The PDK used here is IHP SG13G2 with a modified .lib file: the timing, capacitance and power values were changed, while the .lef, .gds and wire RC files are unchanged. All results below are for the modified .lib, and differ from what the original PDK gives.

`config.mk`:
```
export PLATFORM = ihp-sg13g2
export DESIGN_NAME = srt_divider_param
export DESIGN_NICKNAME = d
export VERILOG_FILES = /design/src/rtl/srt_divider_param.sv
export SDC_FILE = /design/constraint.sdc
export NUM_CORES = 1
export LEC_CHECK = 0
export BUFFER_PORTS_ARGS = -buffer_cell sg13g2_buf_4
export CORE_ASPECT_RATIO = 0.5
export CORE_MARGIN = 24
export CORE_UTILIZATION = 45
export DETAILED_ROUTE_END_ITERATION = 7
export GPL_TIMING_DRIVEN = 0
export LIB_FILES = /design/modified/sg13g2_stdcell_typ_1p20V_25C.lib
export PLACE_DENSITY = 0.67
export SETUP_SLACK_MARGIN = 0.3
export SYNTH_ARGS = -nofsm -noshare
export SYNTH_HDL_FRONTEND = slang
export SYNTH_SLANG_ARGS = --single-unit
```
`constraint.sdc`:
```
create_clock -name clk -period 1.51 [get_ports clk]
set_input_delay 0.151 -clock clk [delete_from_list [all_inputs] [get_ports clk]]
set_output_delay 0.151 -clock clk [all_outputs]
set_load 0.01 [all_outputs]
```
`src/rtl/srt_divider_param.sv`:
```
// Iterative radix-2 non-restoring divider, signed/unsigned, WIDTH-bit operands.
// Latency: done WIDTH+4 cycles after start accept; 2 cycles for divide-by-zero or MIN/-1.
// No backpressure: start is ignored while busy (including the done cycle).
module srt_divider_param #(
  parameter int WIDTH     = 8,
  parameter bit SIGNED_EN = 1'b1
) (
  input  logic             clk,
  input  logic             rst,
  input  logic             start,
  input  logic             signed_mode,
  input  logic [WIDTH-1:0] dividend,
  input  logic [WIDTH-1:0] divisor,
  output logic [WIDTH-1:0] quotient,
  output logic [WIDTH-1:0] remainder,
  output logic             busy,
  output logic             done,
  output logic             div_by_zero,
  output logic             overflow
);

  localparam int CNT_W = $clog2(WIDTH);
  localparam logic [WIDTH-1:0] MIN_VAL  = {1'b1, {(WIDTH-1){1'b0}}};
  localparam logic [WIDTH-1:0] ALL_ONES = {WIDTH{1'b1}};

  typedef enum logic [2:0] {
    IDLE     = 3'd0,
    LOAD     = 3'd1,
    ITER     = 3'd2,
    CORRECT  = 3'd3,
    SIGN_FIX = 3'd4,
    DONE     = 3'd5
  } state_t;

  state_t           state;
  logic [WIDTH-1:0] a_r;        // captured dividend
  logic [WIDTH-1:0] b_r;        // captured divisor
  logic             neg_a_r;    // dividend is negative (signed mode only)
  logic             neg_b_r;    // divisor is negative (signed mode only)
  logic             dz_r;       // divisor was zero
  logic             ov_r;       // signed MIN / -1
  logic [WIDTH:0]   p_r;        // partial remainder, one extra bit for the sign
  logic [WIDTH-1:0] q_r;        // dividend shifts out, quotient shifts in
  logic [WIDTH:0]   d_r;        // divisor magnitude, zero-extended
  logic [CNT_W-1:0] cnt_r;

  logic             signed_in;
  logic [WIDTH:0]   p_shift;
  logic [WIDTH:0]   p_next;

  assign signed_in = SIGNED_EN && signed_mode;

  // One non-restoring step: shift {P,Q} left, then subtract or add the divisor by P's sign.
  always_comb begin
    p_shift = {p_r[WIDTH-1:0], q_r[WIDTH-1]};
    p_next  = p_shift;
    if (p_r[WIDTH]) begin
      p_next = p_shift + d_r;
    end else begin
      p_next = p_shift - d_r;
    end
  end

  // Control FSM with registered datapath and outputs.
  always_ff @(posedge clk or posedge rst) begin
    if (rst) begin
      state       <= IDLE;
      a_r         <= '0;
      b_r         <= '0;
      neg_a_r     <= 1'b0;
      neg_b_r     <= 1'b0;
      dz_r        <= 1'b0;
      ov_r        <= 1'b0;
      p_r         <= '0;
      q_r         <= '0;
      d_r         <= '0;
      cnt_r       <= '0;
      quotient    <= '0;
      remainder   <= '0;
      busy        <= 1'b0;
      done        <= 1'b0;
      div_by_zero <= 1'b0;
      overflow    <= 1'b0;
    end else begin
      case (state)
        IDLE: begin
          done <= 1'b0;
          if (busy) begin
            // This is the done cycle: busy drops now, start is not looked at.
            busy <= 1'b0;
          end else if (start) begin
            a_r     <= dividend;
            b_r     <= divisor;
            neg_a_r <= signed_in && dividend[WIDTH-1];
            neg_b_r <= signed_in && divisor[WIDTH-1];
            dz_r    <= (divisor == '0);
            ov_r    <= signed_in && (dividend == MIN_VAL) && (divisor == ALL_ONES);
            busy    <= 1'b1;
            state   <= LOAD;
          end
        end

        LOAD: begin
          p_r   <= '0;
          cnt_r <= '0;
          // Magnitudes: MIN negates to itself, which is its correct unsigned magnitude.
          q_r   <= neg_a_r ? -a_r : a_r;
          d_r   <= {1'b0, (neg_b_r ? -b_r : b_r)};
          if (dz_r || ov_r) begin
            state <= DONE;
          end else begin
            state <= ITER;
          end
        end

        ITER: begin
          p_r   <= p_next;
          q_r   <= {q_r[WIDTH-2:0], ~p_next[WIDTH]};
          cnt_r <= cnt_r + 1'b1;
          if (cnt_r == CNT_W'(WIDTH - 1)) begin
            state <= CORRECT;
          end
        end

        CORRECT: begin
          // A negative final partial remainder is one divisor short.
          if (p_r[WIDTH]) begin
            p_r <= p_r + d_r;
          end
          state <= SIGN_FIX;
        end

        SIGN_FIX: begin
          // Truncation toward zero: remainder takes the dividend's sign.
          if (neg_a_r ^ neg_b_r) begin
            q_r <= -q_r;
          end
          if (neg_a_r) begin
            p_r <= {1'b0, -p_r[WIDTH-1:0]};
          end
          state <= DONE;
        end

        DONE: begin
          done        <= 1'b1;
          div_by_zero <= dz_r;
          overflow    <= ov_r;
          if (dz_r) begin
            quotient  <= ALL_ONES;
            remainder <= a_r;
          end else if (ov_r) begin
            quotient  <= MIN_VAL;
            remainder <= '0;
          end else begin
            quotient  <= q_r;
            remainder <= p_r[WIDTH-1:0];
          end
          state <= IDLE;
        end

        default: begin
          state <= IDLE;
        end
      endcase
    end
  end

endmodule

```
`ihp-sg13g2_excerpts/config.mk`:
```
# From ihp-sg13g2/config.mk (excerpt)
# A value set with ?= is a default, which the design's own settings replace.
export DONT_USE_CELLS += \
sg13g2_lgcp_1 \
sg13g2_sighold \
sg13g2_slgcp_1 \
sg13g2_dfrbp_2
export IO_PLACER_V ?= Metal2
export IO_PLACER_H ?= Metal3
export MIN_ROUTING_LAYER    ?= Metal2
export MAX_ROUTING_LAYER    ?= Metal5
```
`ihp-sg13g2_excerpts/tech.lef`:
```
# From ihp-sg13g2/lef/sg13g2_tech.lef (excerpt)
LAYER Metal1
  TYPE ROUTING ;
  DIRECTION HORIZONTAL ;
  PITCH 0.42 ;
  WIDTH 0.16 ;
END Metal1
LAYER Metal2
  TYPE ROUTING ;
  DIRECTION VERTICAL ;
  PITCH 0.48 ;
  WIDTH 0.20 ;
END Metal2
LAYER Metal3
  TYPE ROUTING ;
  DIRECTION HORIZONTAL ;
  PITCH 0.42 ;
  WIDTH 0.20 ;
END Metal3
LAYER Metal4
  TYPE ROUTING ;
  DIRECTION VERTICAL ;
  PITCH 0.48 ;
  WIDTH 0.20 ;
END Metal4
LAYER Metal5
  TYPE ROUTING ;
  DIRECTION HORIZONTAL ;
  PITCH 0.42 ;
  WIDTH 0.20 ;
END Metal5
# From ihp-sg13g2/lef/sg13g2_stdcell.lef (excerpt)
SITE CoreSite
  CLASS CORE ;
  SIZE 0.48 BY 3.78 ;
END CoreSite
```
`ihp-sg13g2_excerpts/setRC.tcl`:
```
# From ihp-sg13g2/setRC.tcl (excerpt)
# Resistance in kohm and capacitance in pF, per um of wire. Final timing uses extracted values instead.
set_layer_rc -layer Metal2 -resistance 2.53519E-03 -capacitance 1.69121E-04
set_layer_rc -layer Metal3 -resistance 1.54329E-03 -capacitance 1.82832E-04
set_layer_rc -layer Metal4 -resistance 6.31424E-04 -capacitance 1.66454E-04
set_layer_rc -layer Metal5 -resistance 6.84051E-04 -capacitance 8.57431E-05
set_wire_rc -signal -resistance 2.07259E-03 -capacitance 1.73072E-04
set_wire_rc -clock -resistance 2.48603E-03 -capacitance 1.44812E-04
```
`ihp-sg13g2_excerpts/modified/cells.lib`:
```
/* modified .lib (not the original values) */
/* An excerpt, not the whole library; the values are the modified ones that the flow read. Cells:
   for some kinds of gate, the type with the most total area after synthesis (run 1). It also covers
   part of the worst setup path after synthesis (run 1). Delay tables are given for some arcs of
   that path, cut to the rows and columns near its slews and loads. Of an arc's conditions, only
   those that set its delay on the path are kept. Further tables are examples, with their first few
   index points only. Other cells, attributes and tables are omitted. */
/* /design/modified/sg13g2_stdcell_typ_1p20V_25C.lib (modified) */
library (sg13g2_stdcell_typ_1p20V_25C) {
  delay_model : table_lookup;
  capacitive_load_unit (1,pf);
  leakage_power_unit : "1pW";
  time_unit : "1ns";
  voltage_unit : "1V";
  nom_voltage : 1.2;
  power_lut_template (POWER_7x7ds1) {
    variable_1 : input_transition_time;
    variable_2 : total_output_net_capacitance;
  }
  lu_table_template (TIMING_DELAY_7x7ds1) {
    variable_1 : input_net_transition;
    variable_2 : total_output_net_capacitance;
  }
  power_lut_template (passive_POWER_7x1ds1) {
    variable_1 : input_transition_time;
  }
  cell (sg13g2_a21oi_1) {
    area : 9.072;
    cell_leakage_power : 93.8711;
    pin (Y) {
      direction : "output";
      function : "!((A1*A2)+B1)";
    }
    pin (A1) {
      direction : "input";
      capacitance : 0.00349615;
      rise_capacitance : 0.00346367;
      fall_capacitance : 0.00352863;
    }
    pin (A2) {
      direction : "input";
      capacitance : 0.00353741;
      rise_capacitance : 0.00359115;
      fall_capacitance : 0.00348367;
    }
    pin (B1) {
      direction : "input";
      capacitance : 0.00333882;
      rise_capacitance : 0.00342061;
      fall_capacitance : 0.00325704;
    }
  }
  cell (sg13g2_a221oi_1) {
    area : 14.5152;
    pin (Y) {
      direction : "output";
      function : "!((A1*A2)+(B1*B2)+C1)";
      timing () {
        related_pin : "B2";
        timing_sense : negative_unate;
        timing_type : combinational;
        when : "(A1 * !A2 * B1 * !C1)";
        cell_rise (TIMING_DELAY_7x7ds1) {
          index_1 ("0.0186, 0.0966");
          index_2 ("0.001, 0.0234");
          values ( \
            "0.0933823, 0.267003", \
            "0.118552, 0.293703" \
          );
        }
      }
    }
    pin (A1) {
      direction : "input";
      capacitance : 0.0034412;
      rise_capacitance : 0.00341185;
      fall_capacitance : 0.00347055;
    }
    pin (A2) {
      direction : "input";
      capacitance : 0.00348287;
      rise_capacitance : 0.00353888;
      fall_capacitance : 0.00342686;
    }
    pin (B1) {
      direction : "input";
      capacitance : 0.00339245;
      rise_capacitance : 0.0033828;
      fall_capacitance : 0.00340211;
    }
    pin (B2) {
      direction : "input";
      capacitance : 0.00350388;
      rise_capacitance : 0.00357889;
      fall_capacitance : 0.00342889;
    }
    pin (C1) {
      direction : "input";
      capacitance : 0.00331284;
      rise_capacitance : 0.00340271;
      fall_capacitance : 0.00322298;
    }
  }
  cell (sg13g2_and2_1) {
    area : 9.072;
    cell_leakage_power : 92.1987;
    pin (X) {
      direction : "output";
      function : "(A*B)";
    }
    pin (A) {
      direction : "input";
      capacitance : 0.00274596;
      rise_capacitance : 0.00274792;
      fall_capacitance : 0.002744;
    }
    pin (B) {
      direction : "input";
      capacitance : 0.00273901;
      rise_capacitance : 0.00279666;
      fall_capacitance : 0.00268136;
    }
  }
  cell (sg13g2_and4_2) {
    area : 16.3296;
    pin (X) {
      direction : "output";
      function : "(A*B*C*D)";
      timing () {
        related_pin : "D";
        timing_sense : positive_unate;
        timing_type : combinational;
        cell_rise (TIMING_DELAY_7x7ds1) {
          index_1 ("0.0186, 0.0966");
          index_2 ("0.001, 0.0468");
          values ( \
            "0.179749, 0.285627", \
            "0.210362, 0.316639" \
          );
        }
      }
    }
    pin (A) {
      direction : "input";
      capacitance : 0.00256356;
      rise_capacitance : 0.00255415;
      fall_capacitance : 0.00257299;
    }
    pin (B) {
      direction : "input";
      capacitance : 0.00269199;
      rise_capacitance : 0.00273426;
      fall_capacitance : 0.00264973;
    }
    pin (C) {
      direction : "input";
      capacitance : 0.00268962;
      rise_capacitance : 0.00274189;
      fall_capacitance : 0.00263735;
    }
    pin (D) {
      direction : "input";
      capacitance : 0.00269687;
      rise_capacitance : 0.0027593;
      fall_capacitance : 0.00263443;
    }
  }
  cell (sg13g2_buf_1) {
    area : 7.2576;
    cell_leakage_power : 67.2934;
    pin (X) {
      direction : "output";
      function : "A";
    }
    pin (A) {
      direction : "input";
      capacitance : 0.00285187;
      rise_capacitance : 0.00288884;
      fall_capacitance : 0.0028149;
    }
  }
  cell (sg13g2_buf_8) {
    area : 23.5872;
    pin (X) {
      direction : "output";
      function : "A";
      timing () {
        related_pin : "A";
        timing_sense : positive_unate;
        timing_type : combinational;
        cell_fall (TIMING_DELAY_7x7ds1) {
          index_1 ("0.0186, 0.0966");
          index_2 ("0.001, 0.1872, 0.312");
          values ( \
            "0.0687145, 0.140157, 0.179089", \
            "0.109216, 0.181977, 0.220975" \
          );
        }
      }
    }
    pin (A) {
      direction : "input";
      capacitance : 0.0107929;
      rise_capacitance : 0.0109732;
      fall_capacitance : 0.0106126;
    }
  }
  cell (sg13g2_dfrbpq_1) {
    area : 48.9888;
    cell_leakage_power : 331.835;
    pin (Q) {
      direction : "output";
      function : "IQ";
      timing () {
        related_pin : "CLK";
        timing_sense : non_unate;
        timing_type : rising_edge;
        cell_fall (TIMING_DELAY_7x7ds1) {
          index_1 ("0.0186, 0.0966, 0.174");
          index_2 ("0.001, 0.0234");
          values ( \
            "0.112628, 0.152656", \
            "0.140083, 0.180203", \
            "0.158539, 0.198638" \
          );
        }
      }
    }
    pin (CLK) {
      direction : "input";
      capacitance : 0.00315744;
      rise_capacitance : 0.00338506;
      fall_capacitance : 0.00289187;
      internal_power () {
        rise_power (passive_POWER_7x1ds1) {
          index_1 ("0.0186, 0.0966");
          values ( \
            "0.00806416, 0.00778216" \
          );
        }
      }
    }
    pin (D) {
      direction : "input";
      capacitance : 0.00161837;
      rise_capacitance : 0.00160686;
      fall_capacitance : 0.00162988;
    }
    pin (RESET_B) {
      direction : "input";
      capacitance : 0.00579879;
      rise_capacitance : 0.00581011;
      fall_capacitance : 0.00578935;
    }
    ff (IQ,IQN) {
      clear : "RESET_B'";
      clocked_on : "CLK";
      next_state : "D";
    }
  }
  cell (sg13g2_inv_1) {
    area : 5.4432;
    cell_leakage_power : 48.5125;
    pin (Y) {
      direction : "output";
      function : "!(A)";
      timing () {
        related_pin : "A";
        timing_sense : negative_unate;
        timing_type : combinational;
        cell_rise (TIMING_DELAY_7x7ds1) {
          index_1 ("0.0186, 0.0966, 0.174");
          index_2 ("0.001, 0.0234");
          values ( \
            "0.0193308, 0.0798031", \
            "0.0374434, 0.119736", \
            "0.0464917, 0.151368" \
          );
        }
      }
    }
    pin (A) {
      direction : "input";
      capacitance : 0.00329757;
      rise_capacitance : 0.00335708;
      fall_capacitance : 0.00323807;
    }
  }
  cell (sg13g2_mux2_1) {
    area : 18.144;
    cell_leakage_power : 310.387;
    pin (X) {
      direction : "output";
      function : "(!S*A0)+(S*A1)";
      timing () {
        related_pin : "A0";
        timing_sense : positive_unate;
        timing_type : combinational;
        cell_rise (TIMING_DELAY_7x7ds1) {
          index_1 ("0.0186, 0.0966, 0.174");
          index_2 ("0.001, 0.0234");
          values ( \
            "0.0489904, 0.092782", \
            "0.0710123, 0.11501", \
            "0.0859981, 0.13055" \
          );
        }
      }
    }
    pin (A0) {
      direction : "input";
      capacitance : 0.00289177;
      rise_capacitance : 0.00293593;
      fall_capacitance : 0.0028476;
    }
    pin (A1) {
      direction : "input";
      capacitance : 0.00299999;
      rise_capacitance : 0.00304398;
      fall_capacitance : 0.00295601;
    }
    pin (S) {
      direction : "input";
      capacitance : 0.00525232;
      rise_capacitance : 0.00530045;
      fall_capacitance : 0.00520419;
    }
  }
  cell (sg13g2_nand2_1) {
    area : 7.2576;
    cell_leakage_power : 56.8719;
    pin (Y) {
      direction : "output";
      function : "!(A*B)";
      internal_power () {
        related_pin : "B";
        rise_power (POWER_7x7ds1) {
          index_1 ("0.0186, 0.0966, 0.174");
          index_2 ("0.001, 0.0234");
          values ( \
            "0.00224424, 0.00241398", \
            "0.00206872, 0.00225736", \
            "0.00220257, 0.00218641" \
          );
        }
      }
    }
    pin (A) {
      direction : "input";
      capacitance : 0.00305909;
      rise_capacitance : 0.0031033;
      fall_capacitance : 0.00301487;
    }
    pin (B) {
      direction : "input";
      capacitance : 0.00315681;
      rise_capacitance : 0.00328179;
      fall_capacitance : 0.00303181;
    }
  }
  cell (sg13g2_nand4_1) {
    area : 10.8864;
    pin (Y) {
      direction : "output";
      function : "!(A*B*C*D)";
      timing () {
        related_pin : "D";
        timing_sense : negative_unate;
        timing_type : combinational;
        cell_rise (TIMING_DELAY_7x7ds1) {
          index_1 ("0.0186, 0.0966, 0.174");
          index_2 ("0.001, 0.0234");
          values ( \
            "0.0297338, 0.0871009", \
            "0.0587933, 0.125243", \
            "0.0761738, 0.156953" \
          );
        }
      }
    }
    pin (A) {
      direction : "input";
      capacitance : 0.00304329;
      rise_capacitance : 0.00307662;
      fall_capacitance : 0.00300995;
    }
    pin (B) {
      direction : "input";
      capacitance : 0.00319096;
      rise_capacitance : 0.0032934;
      fall_capacitance : 0.00308851;
    }
    pin (C) {
      direction : "input";
      capacitance : 0.00321081;
      rise_capacitance : 0.00332673;
      fall_capacitance : 0.0030949;
    }
    pin (D) {
      direction : "input";
      capacitance : 0.0031793;
      rise_capacitance : 0.00330855;
      fall_capacitance : 0.00305007;
    }
  }
  cell (sg13g2_nor2_1) {
    area : 7.2576;
    cell_leakage_power : 49.7541;
    pin (Y) {
      direction : "output";
      function : "!(A+B)";
    }
    pin (A) {
      direction : "input";
      capacitance : 0.00322312;
      rise_capacitance : 0.00319291;
      fall_capacitance : 0.00325333;
    }
    pin (B) {
      direction : "input";
      capacitance : 0.0030942;
      rise_capacitance : 0.00317234;
      fall_capacitance : 0.00301606;
    }
  }
  cell (sg13g2_nor4_1) {
    area : 10.8864;
    pin (Y) {
      direction : "output";
      function : "!(A+B+C+D)";
      timing () {
        related_pin : "C";
        timing_sense : negative_unate;
        timing_type : combinational;
        cell_fall (TIMING_DELAY_7x7ds1) {
          index_1 ("0.0186, 0.0966");
          index_2 ("0.001, 0.0234, 0.039");
          values ( \
            "0.0186924, 0.0515619, 0.0738298", \
            "0.0378781, 0.0818157, 0.105581" \
          );
        }
      }
    }
    pin (A) {
      direction : "input";
      capacitance : 0.00316595;
      rise_capacitance : 0.00312954;
      fall_capacitance : 0.00320236;
    }
    pin (B) {
      direction : "input";
      capacitance : 0.00318318;
      rise_capacitance : 0.0031735;
      fall_capacitance : 0.00319285;
    }
    pin (C) {
      direction : "input";
      capacitance : 0.00315067;
      rise_capacitance : 0.00316534;
      fall_capacitance : 0.00313599;
    }
    pin (D) {
      direction : "input";
      capacitance : 0.00300255;
      rise_capacitance : 0.00309993;
      fall_capacitance : 0.00290517;
    }
  }
  cell (sg13g2_o21ai_1) {
    area : 9.072;
    cell_leakage_power : 82.316;
    pin (Y) {
      direction : "output";
      function : "!((A1+A2)*B1)";
      timing () {
        related_pin : "B1";
        timing_sense : negative_unate;
        timing_type : combinational;
        when : "(!A1 * A2)";
        cell_fall (TIMING_DELAY_7x7ds1) {
          index_1 ("0.0186, 0.0966, 0.174");
          index_2 ("0.001, 0.0234");
          values ( \
            "0.0338911, 0.139217", \
            "0.0569638, 0.183045", \
            "0.0692157, 0.22051" \
          );
        }
      }
      internal_power () {
        related_pin : "B1";
        rise_power (POWER_7x7ds1) {
          index_1 ("0.0186, 0.0966, 0.174");
          index_2 ("0.001, 0.0234, 0.039");
          values ( \
            "0.00203685, 0.00265452, 0.00264535", \
            "0.00185239, 0.00237064, 0.00241751", \
            "0.00203072, 0.00219666, 0.00236066" \
          );
        }
      }
    }
    pin (A1) {
      direction : "input";
      capacitance : 0.00418072;
      rise_capacitance : 0.00429558;
      fall_capacitance : 0.00406586;
    }
    pin (A2) {
      direction : "input";
      capacitance : 0.00414234;
      rise_capacitance : 0.00437415;
      fall_capacitance : 0.00391054;
    }
    pin (B1) {
      direction : "input";
      capacitance : 0.00397994;
      rise_capacitance : 0.00409153;
      fall_capacitance : 0.00386835;
    }
  }
  cell (sg13g2_or2_1) {
    area : 9.072;
    cell_leakage_power : 109.15;
    pin (X) {
      direction : "output";
      function : "(A+B)";
      timing () {
        related_pin : "A";
        timing_sense : positive_unate;
        timing_type : combinational;
        cell_rise (TIMING_DELAY_7x7ds1) {
          index_1 ("0.0186, 0.0966, 0.174");
          index_2 ("0.001, 0.0234");
          values ( \
            "0.0535484, 0.116224", \
            "0.0888539, 0.152027", \
            "0.111622, 0.175621" \
          );
        }
      }
    }
    pin (A) {
      direction : "input";
      capacitance : 0.00313531;
      rise_capacitance : 0.00312331;
      fall_capacitance : 0.0031473;
    }
    pin (B) {
      direction : "input";
      capacitance : 0.00291734;
      rise_capacitance : 0.00298318;
      fall_capacitance : 0.00285149;
    }
  }
  cell (sg13g2_xnor2_1) {
    area : 14.5152;
    cell_leakage_power : 223.982;
    pin (Y) {
      direction : "output";
      function : "!(A^B)";
      timing () {
        related_pin : "A";
        timing_sense : non_unate;
        timing_type : combinational;
        cell_rise (TIMING_DELAY_7x7ds1) {
          index_1 ("0.0186, 0.0966, 0.174");
          index_2 ("0.001, 0.0234, 0.039");
          values ( \
            "0.0337256, 0.115577, 0.171335", \
            "0.0508014, 0.135521, 0.191505", \
            "0.0614093, 0.152748, 0.209215" \
          );
        }
      }
    }
    pin (A) {
      direction : "input";
      capacitance : 0.00550935;
      rise_capacitance : 0.00554188;
      fall_capacitance : 0.00547683;
    }
    pin (B) {
      direction : "input";
      capacitance : 0.00498654;
      rise_capacitance : 0.00500742;
      fall_capacitance : 0.00496567;
    }
  }
}
```
The following results are with the modified .lib, not the original.
* Use of the excerpt's cells after synthesis (run 1)
** Cells by type
- dfrbpq_1 :: count 71, area of all instances 3478.2 um2
- o21ai_1 :: count 88, area of all instances 798.3 um2
- nand2_1 :: count 68, area of all instances 493.5 um2
- mux2_1 :: count 23, area of all instances 417.3 um2
- xnor2_1 :: count 28, area of all instances 406.4 um2
- nor2_1 :: count 41, area of all instances 297.6 um2
- a21oi_1 :: count 32, area of all instances 290.3 um2
- buf_1 :: count 27, area of all instances 196.0 um2
- buf_8 :: count 7, area of all instances 165.1 um2
- a221oi_1 :: count 10, area of all instances 145.2 um2
- inv_1 :: count 21, area of all instances 114.3 um2
- and2_1 :: count 12, area of all instances 108.9 um2
- nand4_1 :: count 6, area of all instances 65.3 um2
- nor4_1 :: count 6, area of all instances 65.3 um2
- or2_1 :: count 7, area of all instances 63.5 um2
- and4_2 :: count 1, area of all instances 16.3 um2
- other types (16) :: count 126, area of all instances 1370.7 um2
- all cells :: count 574, area of all instances 8492.3 um2

* Slew, load and delay along the worst setup path after synthesis (run 1)
Ideal clock, no wire load.
** Start of the path
- Path kind :: reg2reg
- Clock arrival at the launching flip-flop :: 0.0000 ns
** Arcs
- dfrbpq_1 :: timing arc CLK -> Q, transitions rise -> fall, input slew 0.0000 ns, output load 0.0106 pF, arc delay 0.1232 ns, output arrival 0.1232 ns
- buf_8 :: timing arc A -> X, transitions fall -> fall, input slew 0.0307 ns, output load 0.0352 pF, arc delay 0.0882 ns, output arrival 0.2114 ns
- and2_1 :: timing arc B -> X, transitions fall -> fall, input slew 0.0317 ns, output load 0.0075 pF, arc delay 0.0897 ns, output arrival 0.3011 ns
- a221oi_1 :: timing arc B1 -> Y, transitions fall -> rise, input slew 0.0368 ns, output load 0.0028 pF, arc delay 0.1022 ns, output arrival 0.4033 ns
- and4_2 :: timing arc D -> X, transitions rise -> rise, input slew 0.0910 ns, output load 0.0114 pF, arc delay 0.2322 ns, output arrival 0.6355 ns
- o21ai_1 :: timing arc A2 -> Y, transitions rise -> fall, input slew 0.0625 ns, output load 0.0030 pF, arc delay 0.0684 ns, output arrival 0.7039 ns
- nand4_1 :: timing arc D -> Y, transitions fall -> rise, input slew 0.0549 ns, output load 0.0146 pF, arc delay 0.0806 ns, output arrival 0.7845 ns
- o21ai_1 :: timing arc B1 -> Y, transitions rise -> fall, input slew 0.0769 ns, output load 0.0093 pF, arc delay 0.0958 ns, output arrival 0.8804 ns
- and2_1 :: timing arc A -> X, transitions fall -> fall, input slew 0.0826 ns, output load 0.0106 pF, arc delay 0.1160 ns, output arrival 0.9964 ns
- buf_8 :: timing arc A -> X, transitions fall -> fall, input slew 0.0473 ns, output load 0.0166 pF, arc delay 0.0896 ns, output arrival 1.0860 ns
- a221oi_1 :: timing arc B2 -> Y, transitions fall -> rise, input slew 0.0249 ns, output load 0.0126 pF, arc delay 0.1853 ns, output arrival 1.2713 ns
- and3_1 :: timing arc B -> X, transitions rise -> rise, input slew 0.1954 ns, output load 0.0032 pF, arc delay 0.1763 ns, output arrival 1.4476 ns
- nor4_1 :: timing arc C -> Y, transitions rise -> fall, input slew 0.0390 ns, output load 0.0016 pF, arc delay 0.0247 ns, output arrival 1.4724 ns
** At the end point
- Arrival time :: 1.4724 ns
- Data required time :: 1.4243 ns
- Setup slack :: -0.0481 ns

The following results are with the modified .lib, not the original.
==> results.md, run 1 <==
* Outcome: finished, violations left
* Failing checks: max-fanout violations, negative setup slack
* Netlist cell types at 32
* Mux contribution to synthesized area at 0.0491
* Metal2 wire length at approximately 11 mm
* ANT cells at 0
* TritonCTS Buffers at 17
* Seq pwr share at 0.297
* Tapcell count at 0
* Yosys top cell area share at 0.410
* # setup viols final at 5
* Fin crit share at 1.19
* Peak Freq at around 560 MHz
* CP max stage delay at 0.23 ns
* Cells on worst reg2reg path at 12
* Initial antenna violation count at 0
* Crit path time final at about 1.8 ns
* Layout cell share with drive strength beyond 1 at 0.196
* Synthesized flop and latch total at just over 70
* GRT Util Overall at 0.0781
* DRC at 0
* Syn Std Cell Area at around 8500 um2
* Total Power at 10.8 mW
* Mapped Cells at around 570
* Effective utilization at floorplan at 0.463
* Vias in the first global route at 4699
* Area delta synth->final at 35.0%
* Synth Net Count at ~600
* Final worst slack at -0.291 ns
* Fill cells at 895
* DR pass1 iterations at 4
* Required time worst endpoint at around 1.8 ns
* RSZ-0062 raised after global routing: yes
* Setup crit start kind: register
* Die Y-Extent at ~150 um
* Synth cell count leaders: 88 x o21ai_1, 71 x dfrbpq_1, 68 x nand2_1, 41 x nor2_1, 32 x a21oi_1
* Metal4 WL at 743 um
* Core Region at between 15000 and 20000 um2
* Routed length on Metal3 at about 9.4 mm
* Clock share of power at 0.181
* Flop-to-flop setup slack at -0.29 ns
* Maximum vdd drop at 0.0165 V
* Gr ovfl total at 0
* Die area at around 35000 um2
* Worst path bufs/invs at 2
* Fin Setup TNS at -1.34 ns
* Routed length per instance at roughly 28 um
* Die width at 242 um
* Synth top area cells: dfrbpq_1 41%, o21ai_1 9.4%, nand2_1 5.8%
* Fin Clk Skew at 0.0103 ns
* Sw Share at 0.408
* Vias/cell at about 6.5
* Mapped Avg Cell Area at about 15 um2
* Max-fanout violation count at 1
* Synth Flop Type: dfrbpq_1
* Largest family of logic cells by synthesized area: simple AND/OR/NAND/NOR gates
* Cell Pwr Density at 940 nW/um2
* Endpoint, Worst Hold: state[0]
* Slew headroom at 0.865
* Hold Path Class: in2reg
* Fin. Hold Viols at 0
* Most frequent CP cell: o21ai_1
* Crit. End Element: register
* Clock tree buffer depth at 2
* RD Place Congestion at approximately 0.47
* First-pass GRT wire length at 31.7 mm
* Final-report max-slew violation count at 0
* DRT iter0 DRCs at ~320
* Largest net degree at the start of global routing at 17
* HP Start: start
* WHS at 0.136 ns
* Simple-gate share of the synthesized area at 0.212
* CP arrival at just over 2 ns
* Yosys warns at 1
* CTS H-tree depth at 4
* P_int at 6.38 mW
* Maximum fanout along the worst path at 7
* CTS clock-pin slew for the worst setup and hold paths at 0.03 ns
* I/O pin cnt at 40
* Nets@finish at around 750
* Critical path's slowest cell: o21ai_1
* Row cnt at 25
* Sequential area share after synthesis at 0.410
* Critical path class: reg2reg
* Post-synth top area cell: dfrbpq_1
* TritonCTS clock tree: built
* Most frequent cell after synthesis: o21ai_1
* Clock root cell: buf_8
* Xor-xnor portion of the synthesized cell area at 0.0718
* Total clock sinks at 71
* Delay-heaviest family, CP: compound AO/OA/AOI/OAI gates
* R2R Path End: q_r[0]
* Logic pwr share at 0.521
* Post-Route WL at approximately 21 mm
* Max Cap Viol at 0
* HPWL after DPL at 14.6 mm
* Net Sw Power at around 4.4 mW
* Hold path depth at 5
* Leakage at 523 nW
* Via count at 4752
* Port bufs at 39
* R2r startpoint: d_r[0]
* Clk Latency, worst-skew pair at about 0.37 ns
* Worst Tran Pin Value at 0.339 ns
* DRT antenna net count at 0
* Compound-Gate Fraction of Synth Area at 0.185
* CP Cell Sequence: buf_8, nor2_2, a21oi_2, o21ai_1, nand3_1, and2_1, o21ai_1, and2_1, buf_8, o21ai_1, o21ai_1, nand4_1
## stage by stage
stage	std cells	worst slack, ns	util	cell area, um2
after floorplan	574	0.00463	-	8510
after global placement	613	-0.244	0.495	9070
after detailed placement	653	-0.478	0.511	9360
after CTS	725	-0.228	0.610	11200
after global routing	736	-0.378	0.626	11500
final	736	-0.291	0.626	11500
## state kept, by name, indices dropped and copies added, names as in the netlist, 3 cells and up
signal	count
a_r	8
b_r	8
cnt_r	3
d_r	8
p_r	9
q_r	8
quotient	8
remainder	8
state	3
## cell type report
cell class                 instances  area [um2]  area share
multi-input combinational        436        4450       0.388
sequential                        71        3490       0.304
timing repair buffer             136        1900       0.165
clock buffer                      17         749      0.0653
buffer                            46         720      0.0628
inverter                          21         116      0.0101
clock inverter                     9        49.0     0.00427
## cells by family after synthesis
| kind of cell | count (synthesis) |
|---|---|
| DFF | 71 |
| xor gates and xnor gates | 42 |
| muxes | 23 |
| and+or+nand+nor | 211 |
| AOI/OAI and AO/OA | 160 |
| buffers and inverters | 67 |
## cells in the final DEF (no fill, tap or decap), drive strengths merged
cell and n:
nor2b 14, inv 30, xor2 14, dlygate4sd3 17, or2 7, mux2 23, and2 12, xnor2 28
and3 4, a221oi 10, a21o 4, a22oi 25, nor3 22, nand3 14, o21ai 88, a21oi 33
nand2b 8, buf 182, nand4 6, nand2 68, nand3b 4, and4 1, nor4 6, dfrbpq 71
or3 3, nor2 42
## power by group through the flow
stage	Clock (mW)	Sequential (mW)	Combinational [mW]
6_report	1.95	3.21	5.62
5_1_grt	2.06	3.28	6.10
4_1_cts	1.98	3.19	5.23
3_5_place_dp	0	3.19	4.49
3_3_place_gp	0	3.17	4.32
2_1_floorplan	0	3.09	3.36
## routing by layer
| layer | up-vias | share of wire | global-route usage |
|---|---|---|---|
| Metal1 | 2371 | - | - |
| Metal2 | 2216 | 0.51 | 0.188 |
| Metal3 | 157 | 0.45 | 0.130 |
| Metal4 | 8 | 0.036 | 0.000739 |
| Metal5 | - | 0.0029 | 0 |
## worst reg2reg max path, stage delays in order (launching register included)
cell	delay (ns)
dfrbpq_2	0.14
buf_8	0.09
nor2_2	0.06
a21oi_2	0.09
o21ai_1	0.17
nand3_1	0.16
and2_1	0.14
o21ai_1	0.23
and2_1	0.18
buf_8	0.09
o21ai_1	0.11
o21ai_1	0.14
nand4_1	0.10
## repair_timing
item,in CTS,in global routing
pin swaps,26,26
hold endpoints to repair,19,0
setup buffers,29,11
hold buffers,17,0
setup endpoints to repair,62,52
gates resized for setup,86,30
## worst max path at each step
stage                start  slack (ns)  endpoint  cells after the start
finish              d_r[0]       -0.29    q_r[0]                     12
global route        d_r[0]       -0.38    p_r[7]                     13
CTS                 q_r[7]       -0.23    p_r[8]                     13
detailed placement  q_r[7]       -0.48    q_r[0]                     13
global placement    p_r[8]       -0.24    q_r[0]                     12
floorplan           p_r[8]       0.005    p_r[8]                     12
Note: power is estimated with default switching activity, not from simulation.
==> inputs of run 2 (changes only) <==
--- a/config.mk
+++ b/config.mk
@@ -11,9 +11,11 @@
 export CORE_UTILIZATION = 45
 export DETAILED_ROUTE_END_ITERATION = 7
 export GPL_TIMING_DRIVEN = 0
+export HOLD_SLACK_MARGIN = 0.15
 export LIB_FILES = /design/modified/sg13g2_stdcell_typ_1p20V_25C.lib
 export PLACE_DENSITY = 0.67
-export SETUP_SLACK_MARGIN = 0.3
+export REMOVE_ABC_BUFFERS = 1
+export SETUP_SLACK_MARGIN = 0.15
 export SYNTH_ARGS = -nofsm -noshare
 export SYNTH_HDL_FRONTEND = slang
 export SYNTH_SLANG_ARGS = --single-unit
The following results are with the modified .lib, not the original.
==> results.md, run 2 (same netlist as run 1, synthesis figures left out) <==
* Outcome: finished, violations left
* Failing checks: max-fanout violations, negative setup slack
* Post-route insts no fill at 685 (-6.9%)
* CP arrival at 1.98 ns (-0.09 ns)
* Fin. Hold Viols at 0 (unchanged)
* Port bufs at 39 (unchanged)
* Worst Tran Pin Value at 0.324 ns (-0.0144 ns)
* DR pass1 iterations at 4 (unchanged)
* P_int at 5.72 mW (-10%)
* Most common library cell in the layout ignoring fill and taps: o21ai_1
* TritonCTS clock tree: built
* Crit path time final at 1.71 ns (-0.0960 ns)
* Total Power at 9.72 mW (-9.9%)
* R2R Path End: q_r[0]
* Vias/cell at 6.51 (+0.87%)
* Gr ovfl total at 0 (unchanged)
* Die area at 35200 um2 (unchanged)
* GRT Util Overall at 0.0717 (-0.00649)
* Max reg flops at 9 (unchanged)
* RD Place Congestion at 0.474 (+2.0%)
* Routed length per instance at 27.4 um (-3.1%)
* Required time worst endpoint at 1.78 ns (about the same)
* Cell Pwr Density at 932 nW/um2 (-0.91%)
* DRT antenna net count at 0 (unchanged)
* Sw Share at 0.411 (+0.00302)
* Seq pwr share at 0.344 (+0.047)
* Die Y-Extent at 145 um (unchanged)
* Critical path class: reg2reg
* Peak Freq at 586 MHz (+5.6%)
* Area delta synth->final at 22.8%
* Placed cells at 621 (-4.9%)
* Fin Clk Skew at 0.0172 ns (+0.00691 ns)
* HPWL after DPL at 13.9 mm (-4.7%)
* Worst path bufs/invs at 3 (+1)
* Post-Route WL at 18.7 mm (-9.9%)
* Delay-heaviest family, CP: simple AND/OR/NAND/NOR gates
* Nets@finish at 698 (-6.8%)
* Maximum vdd drop at 0.0146 V (-11%)
* Setup crit start kind: register
* Critical Path Stages at 13 (+1)
* WHS at 0.217 ns (+0.0817 ns)
* I/O pin cnt at 40 (unchanged)
* Layout cell share with drive strength beyond 1 at 0.143 (-0.0526)
* Die width at 242 um (unchanged)
* TritonCTS Buffers at 17 (unchanged)
* Initial antenna violation count at 0 (unchanged)
* Most frequent cells in the layout: 88 x o21ai_1, 68 x dfrbpq_1, 66 x nand2_1, 48 x buf_1, 43 x buf_4
* Most frequent CP cell: o21ai_1
* Total clock sinks at 71 (unchanged)
* Clock root cell: buf_8
* CTS H-tree depth at 4 (unchanged)
* Row cnt at 25 (unchanged)
* Via count at 4461 (-6.1%)
* Largest net degree at the start of global routing at 17 (unchanged)
* Fin Setup TNS at -0.693 ns (+0.645 ns)
* Tapcell count at 0 (unchanged)
* DRT iter0 DRCs at 292 (-9.3%)
* DRC at 0 (unchanged)
* Top reg by flops: p_r
* Slew headroom at 0.871 (+0.00576)
* Maximum fanout along the worst path at 4 (-3)
* Final Core Density at 0.569 (-0.0567)
* Core Region at 18300 um2 (unchanged)
* Logic pwr share at 0.456 (-0.065)
* Fin crit share at 1.13 (-0.0636)
* Crit. End Element: register
* CTS clock-pin slew for the worst setup and hold paths at 0.03 ns (about the same)
* Max Cap Viol at 0 (unchanged)
* Effective utilization at floorplan at 0.463 (unchanged)
* Hold Path Class: in2async
* First-pass GRT wire length at 29.4 mm (-7.1%)
* Flop-to-flop setup slack at -0.20 ns (+0.10 ns)
* Leakage at 580 nW (+11%)
* # setup viols final at 5 (unchanged)
* Max-fanout violation count at 1 (unchanged)
* CP Cell Sequence: buf_8, buf_16, nor2_2, a21oi_2, o21ai_1, nand3_1, and3_1, o21ai_1, and2_2, a221oi_1, buf_2, o21ai_1, nand4_1
* CP max stage delay at 0.20 ns (-0.03 ns)
* R2r startpoint: d_r[0]
* Cells on worst reg2reg path at 13 (+1)
* Fill cells at 978 (+9.3%)
* Final-report max-slew violation count at 0 (unchanged)
* Final worst slack at -0.195 ns (+0.0960 ns)
* ANT cells at 0 (unchanged)
* Clock tree buffer depth at 2 (unchanged)
* Clk Latency, worst-skew pair at 0.37 ns (about the same)
* Critical path's slowest cell: and2_2
* Clock share of power at 0.201 (+0.020)
* Net Sw Power at 3.99 mW (-9.2%)
* RSZ-0062 raised after global routing: yes
* Vias in the first global route at 4473 (-4.8%)
## run 2: changes by cell type in the layout (fill, tap and decap cells not counted), moves of 4 or more
cell      before  now
buf_8         23    8
buf_1         62   48
buf_16        26   17
buf_2         21   14
buf_4         50   43
dfrbpq_1      64   68
dfrbpq_2       7    3
## run 2: timing repair
item	in CTS	in global routing
hold buffers	18	0
resized for setup	42	13
endpoints found under the setup margin	32	22
setup buffers	16	4
endpoints found under the hold margin	21	0
pin swaps	20	10
## run 2: stage by stage
stage / setup WS [ns] / instance area (um2)
finish: -0.195 / 10400
global placement: -0.603 / 8560
CTS: -0.171 / 10300
global route: -0.330 / 10400
floorplan: -0.0495 / 7990
detailed placement: -0.509 / 8950
## run 2: layer usage
metal	vias to the layer above	GRT usage	share of wire	wire length, um
Metal3	145	0.115	0.44	8330
Metal1	2256	-	-	-
Metal5	-	0	0	0
Metal2	2060	0.178	0.51	9550
Metal4	0	0	0.046	864
## run 2: worst max-delay path by stage
| stage | start | to |
|---|---|---|
| floorplan | rst | a_r[0] |
| global placement | rst | quotient[0] |
| global route | d_r[0] | q_r[0] |
| CTS | d_r[0] | p_r[8] |
| finish | d_r[0] | q_r[0] |
| detailed placement | d_r[0] | p_r[8] |
## run 2: worst register-to-register path: cells and delay by family (launching register included)
family / cells / stage delay, ns
DFF: 1 / 0.14
and+or+nand+nor: 5 / 0.60
buffers and inverters: 3 / 0.30
AOI/OAI and AO/OA: 5 / 0.58
## run 2: power groups by stage
stage	Clock (mW)	Combinational (mW)	Sequential, mW
2_1_floorplan	0	2.80	3.33
3_3_place_gp	0	3.54	3.54
3_5_place_dp	0	4.01	3.33
4_1_cts	1.98	4.31	3.33
5_1_grt	2.07	4.89	3.43
6_report	1.95	4.43	3.34
## run 2: final cells by class
type	count	area [um2]	area share
repair buffers	131	1600	0.154
clock inverters	9	49.0	0.00470
flip-flops and latches	71	3480	0.334
inverters	21	114	0.0110
multi-input cells	436	4430	0.425
clock buffers	17	749	0.0719
==> inputs of run 3 (changes only) <==
--- a/config.mk
+++ b/config.mk
@@ -5,6 +5,7 @@
 export SDC_FILE = /design/constraint.sdc
 export NUM_CORES = 1
 export LEC_CHECK = 0
+export ABC_AREA = 1
 export BUFFER_PORTS_ARGS = -buffer_cell sg13g2_buf_4
 export CORE_ASPECT_RATIO = 0.5
 export CORE_MARGIN = 24
@@ -13,7 +14,7 @@
 export GPL_TIMING_DRIVEN = 0
 export HOLD_SLACK_MARGIN = 0.15
 export LIB_FILES = /design/modified/sg13g2_stdcell_typ_1p20V_25C.lib
-export PLACE_DENSITY = 0.67
+export PLACE_DENSITY = 0.73
 export REMOVE_ABC_BUFFERS = 1
 export SETUP_SLACK_MARGIN = 0.15
 export SYNTH_ARGS = -nofsm -noshare
The following results are with the modified .lib, not the original.
==> results.md, run 3 <==
* Maximum fanout along the worst path at 8 (+4)
* Area delta synth->final at 25.1%
* CTS clock-pin slew for the worst setup and hold paths at 0.03 ns (about the same)
* Row cnt at 23 (-8.0%)
* Effective utilization at floorplan at 0.481 (+0.0176)
* CTS H-tree depth at 4 (unchanged)
* Port bufs at 39 (unchanged)
* Syn Std Cell Area at 7750 um2 (-8.8%)
* Die area at 32900 um2 (-6.5%)
* Slew headroom at 0.888 (+0.0169)
* Crit. End Element: register
* DRT iter0 DRCs at 295 (+1.0%)
* Maximum vdd drop at 0.0140 V (-4.2%)
* HPWL after DPL at 12.1 mm (-13%)
* R2R Path End: ov_r
* Sequential area share after synthesis at 0.449 (+0.0393)
* Layout cell share with drive strength beyond 1 at 0.158 (+0.0148)
* DRC at 0 (unchanged)
* ANT cells at 0 (unchanged)
* Netlist cell types at 26 (-19%)
* Synth top area cells: dfrbpq_1 45%, a21oi_1 8.9%, nor2_1 7.4%
* Post-Route WL at 16.5 mm (-12%)
* I/O pin cnt at 40 (unchanged)
* First-pass GRT wire length at 26.2 mm (-11%)
* Via count at 4043 (-9.4%)
* TritonCTS clock tree: built
* Top reg by flops: p_r
* Cells on worst reg2reg path at 10 (-3)
* RSZ-0062 raised after global routing: yes
* Fin Setup TNS at 0 ns (+0.693 ns)
* Fin crit share at 0.872 (-0.257)
* Tapcell count at 0 (unchanged)
* Outcome: finished, violations left
* Max reg flops at 9 (unchanged)
* Yosys warns at 1 (unchanged)
* CP arrival at 1.59 ns (-0.39 ns)
* Setup crit start kind: input port
* Total clock sinks at 71 (unchanged)
* RD Place Congestion at 0.473 (-0.25%)
* Leakage at 467 nW (-19%)
* WHS at 0.223 ns (+0.00586 ns)
* Die width at 234 um (-3.6%)
* Yosys top cell area share at 0.449 (+0.0393)
* Total Power at 9.54 mW (-1.8%)
* Mapped Cells at 554 (-3.5%)
* Synth Flop Type: dfrbpq_1
* DRT antenna net count at 0 (unchanged)
* R2r startpoint: state[2]
* Clock root cell: buf_8
* DR pass1 iterations at 4 (unchanged)
* Clk Latency, worst-skew pair at 0.36 ns (about the same)
* Final Core Density at 0.602 (+0.0327)
* Peak Freq at 759 MHz (+30%)
* Nets@finish at 678 (-2.9%)
* Fin. Hold Viols at 0 (unchanged)
* Synthesized flop and latch total at 71 (unchanged)
* Fin Clk Skew at 0.00450 ns (-0.0127 ns)
* Initial antenna violation count at 0 (unchanged)
* Vias/cell at 6.08 (-6.6%)
* TritonCTS Buffers at 17 (unchanged)
* Synth cell count leaders: 85 x inv_1, 79 x nor2_1, 76 x a21oi_1, 71 x dfrbpq_1, 36 x nor3_1
* Flop-to-flop setup slack at 0.20 ns (+0.40 ns)
* Most frequent cells in the layout: 92 x inv_1, 76 x nor2_1, 76 x a21oi_1, 68 x dfrbpq_1, 45 x buf_4
* Required time worst endpoint at 1.78 ns (about the same)
* Crit path time final at 1.32 ns (-0.389 ns)
* Worst Tran Pin Value at 0.282 ns (-0.0425 ns)
* # setup viols final at 0 (-5)
* Critical path class: in2reg
* Vias in the first global route at 4082 (-8.7%)
* GRT Util Overall at 0.0695 (-0.00215)
* Mapped Avg Cell Area at 14.0 um2 (-5.5%)
* Core Region at 16100 um2 (-12%)
* Max Cap Viol at 0 (unchanged)
* Most frequent cell after synthesis: inv_1
* Post-synth top area cell: dfrbpq_1
* Max-fanout violation count at 1 (unchanged)
* Largest net degree at the start of global routing at 17 (unchanged)
* Cell Pwr Density at 985 nW/um2 (+5.7%)
* Gr ovfl total at 0 (unchanged)
* Hold Path Class: in2async
* Routed length per instance at 24.8 um (-9.3%)
* Failing checks: max-fanout violations
* Final-report max-slew violation count at 0 (unchanged)
* Clock tree buffer depth at 2 (unchanged)
* Most common library cell in the layout ignoring fill and taps: inv_1
* Die Y-Extent at 141 um (-3.0%)
-- run 3: cell types whose count changed in the layout (fill, tap and decap cells not counted), sizes merged, moves of 7 or more --
cell	previous run	this run
o21ai	88	13
inv	30	98
a21oi	33	79
nor2	42	84
nand2	68	31
buf	130	99
mux2	23	0
nor3	22	42
nor2b	14	33
nand3	14	0
and2	12	2
or2	7	0
-- run 3: layout make-up --
cell class	instances	area, um2
fill	846	6420
multi-input combinational	376	3640
sequential	71	3480
timing repair buffer	103	1270
clock buffer	17	749
inverter	89	499
clock inverter	9	49.0
-- run 3: through the flow --
stage / instance area (um2) / instances / setup slack, ns
after CTS: 9610 / 661 / 0.170
final: 9690 / 665 / 0.193
after floorplan: 7590 / 536 / -0.0495
after global routing: 9690 / 665 / 0.131
after global placement: 8160 / 575 / -0.589
after detailed placement: 8430 / 613 / -0.168
-- run 3: logic make-up after synthesis --
group	count (synthesis)	share of synthesized area
XOR/XNOR	35	0.0656
flip-flops	71	0.449
AO/OA/AOI/OAI	127	0.162
buffers and inverters	107	0.0841
AND/OR/NAND/NOR	214	0.240
-- run 3: critical path, stage by stage --
cell,delay [ns]
dlygate4sd3_1,0.38
buf_4,0.10
nand2_1,0.06
nor2b_1,0.07
buf_4,0.15
inv_1,0.04
buf_2,0.12
buf_4,0.13
nor2b_1,0.06
and2_1,0.12
nand4_1,0.14
o21ai_1,0.07
-- run 3: worst max-delay path by stage --
| stage | startpoint | end | slack [ns] | cells after the start |
|---|---|---|---|---|
| floorplan | rst | a_r[0] | -0.05 | 1 |
| global placement | rst | div_by_zero | -0.59 | 2 |
| detailed placement | rst | d_r[3] | -0.17 | 6 |
| CTS | state[2] | ov_r | 0.17 | 10 |
| global route | state[2] | ov_r | 0.13 | 10 |
| finish | start | ov_r | 0.19 | 12 |
-- run 3: per-layer routing --
metal	track usage	share of wire	up-vias	wire (um)
Metal1	-	-	2091	-
Metal2	0.171	0.51	1829	8440
Metal3	0.112	0.44	123	7290
Metal4	0.00135	0.047	0	769
Metal5	0	0	-	0
-- run 3: timing repair --
item	4_1_cts	5_1_grt
gates resized for setup	11	16
pin swaps	0	4
hold buffers	21	0
hold endpoints to repair	21	0
setup buffers	1	4
setup endpoints to repair	18	26
-- run 3: power by group --
part | switching (mW) | internal, mW | total (mW)
sequential | 0.659 | 2.76 | 3.42
combinational | 2.51 | 1.67 | 4.18
clock | 0.779 | 1.17 | 1.95
total | 3.95 | 5.60 | 9.54
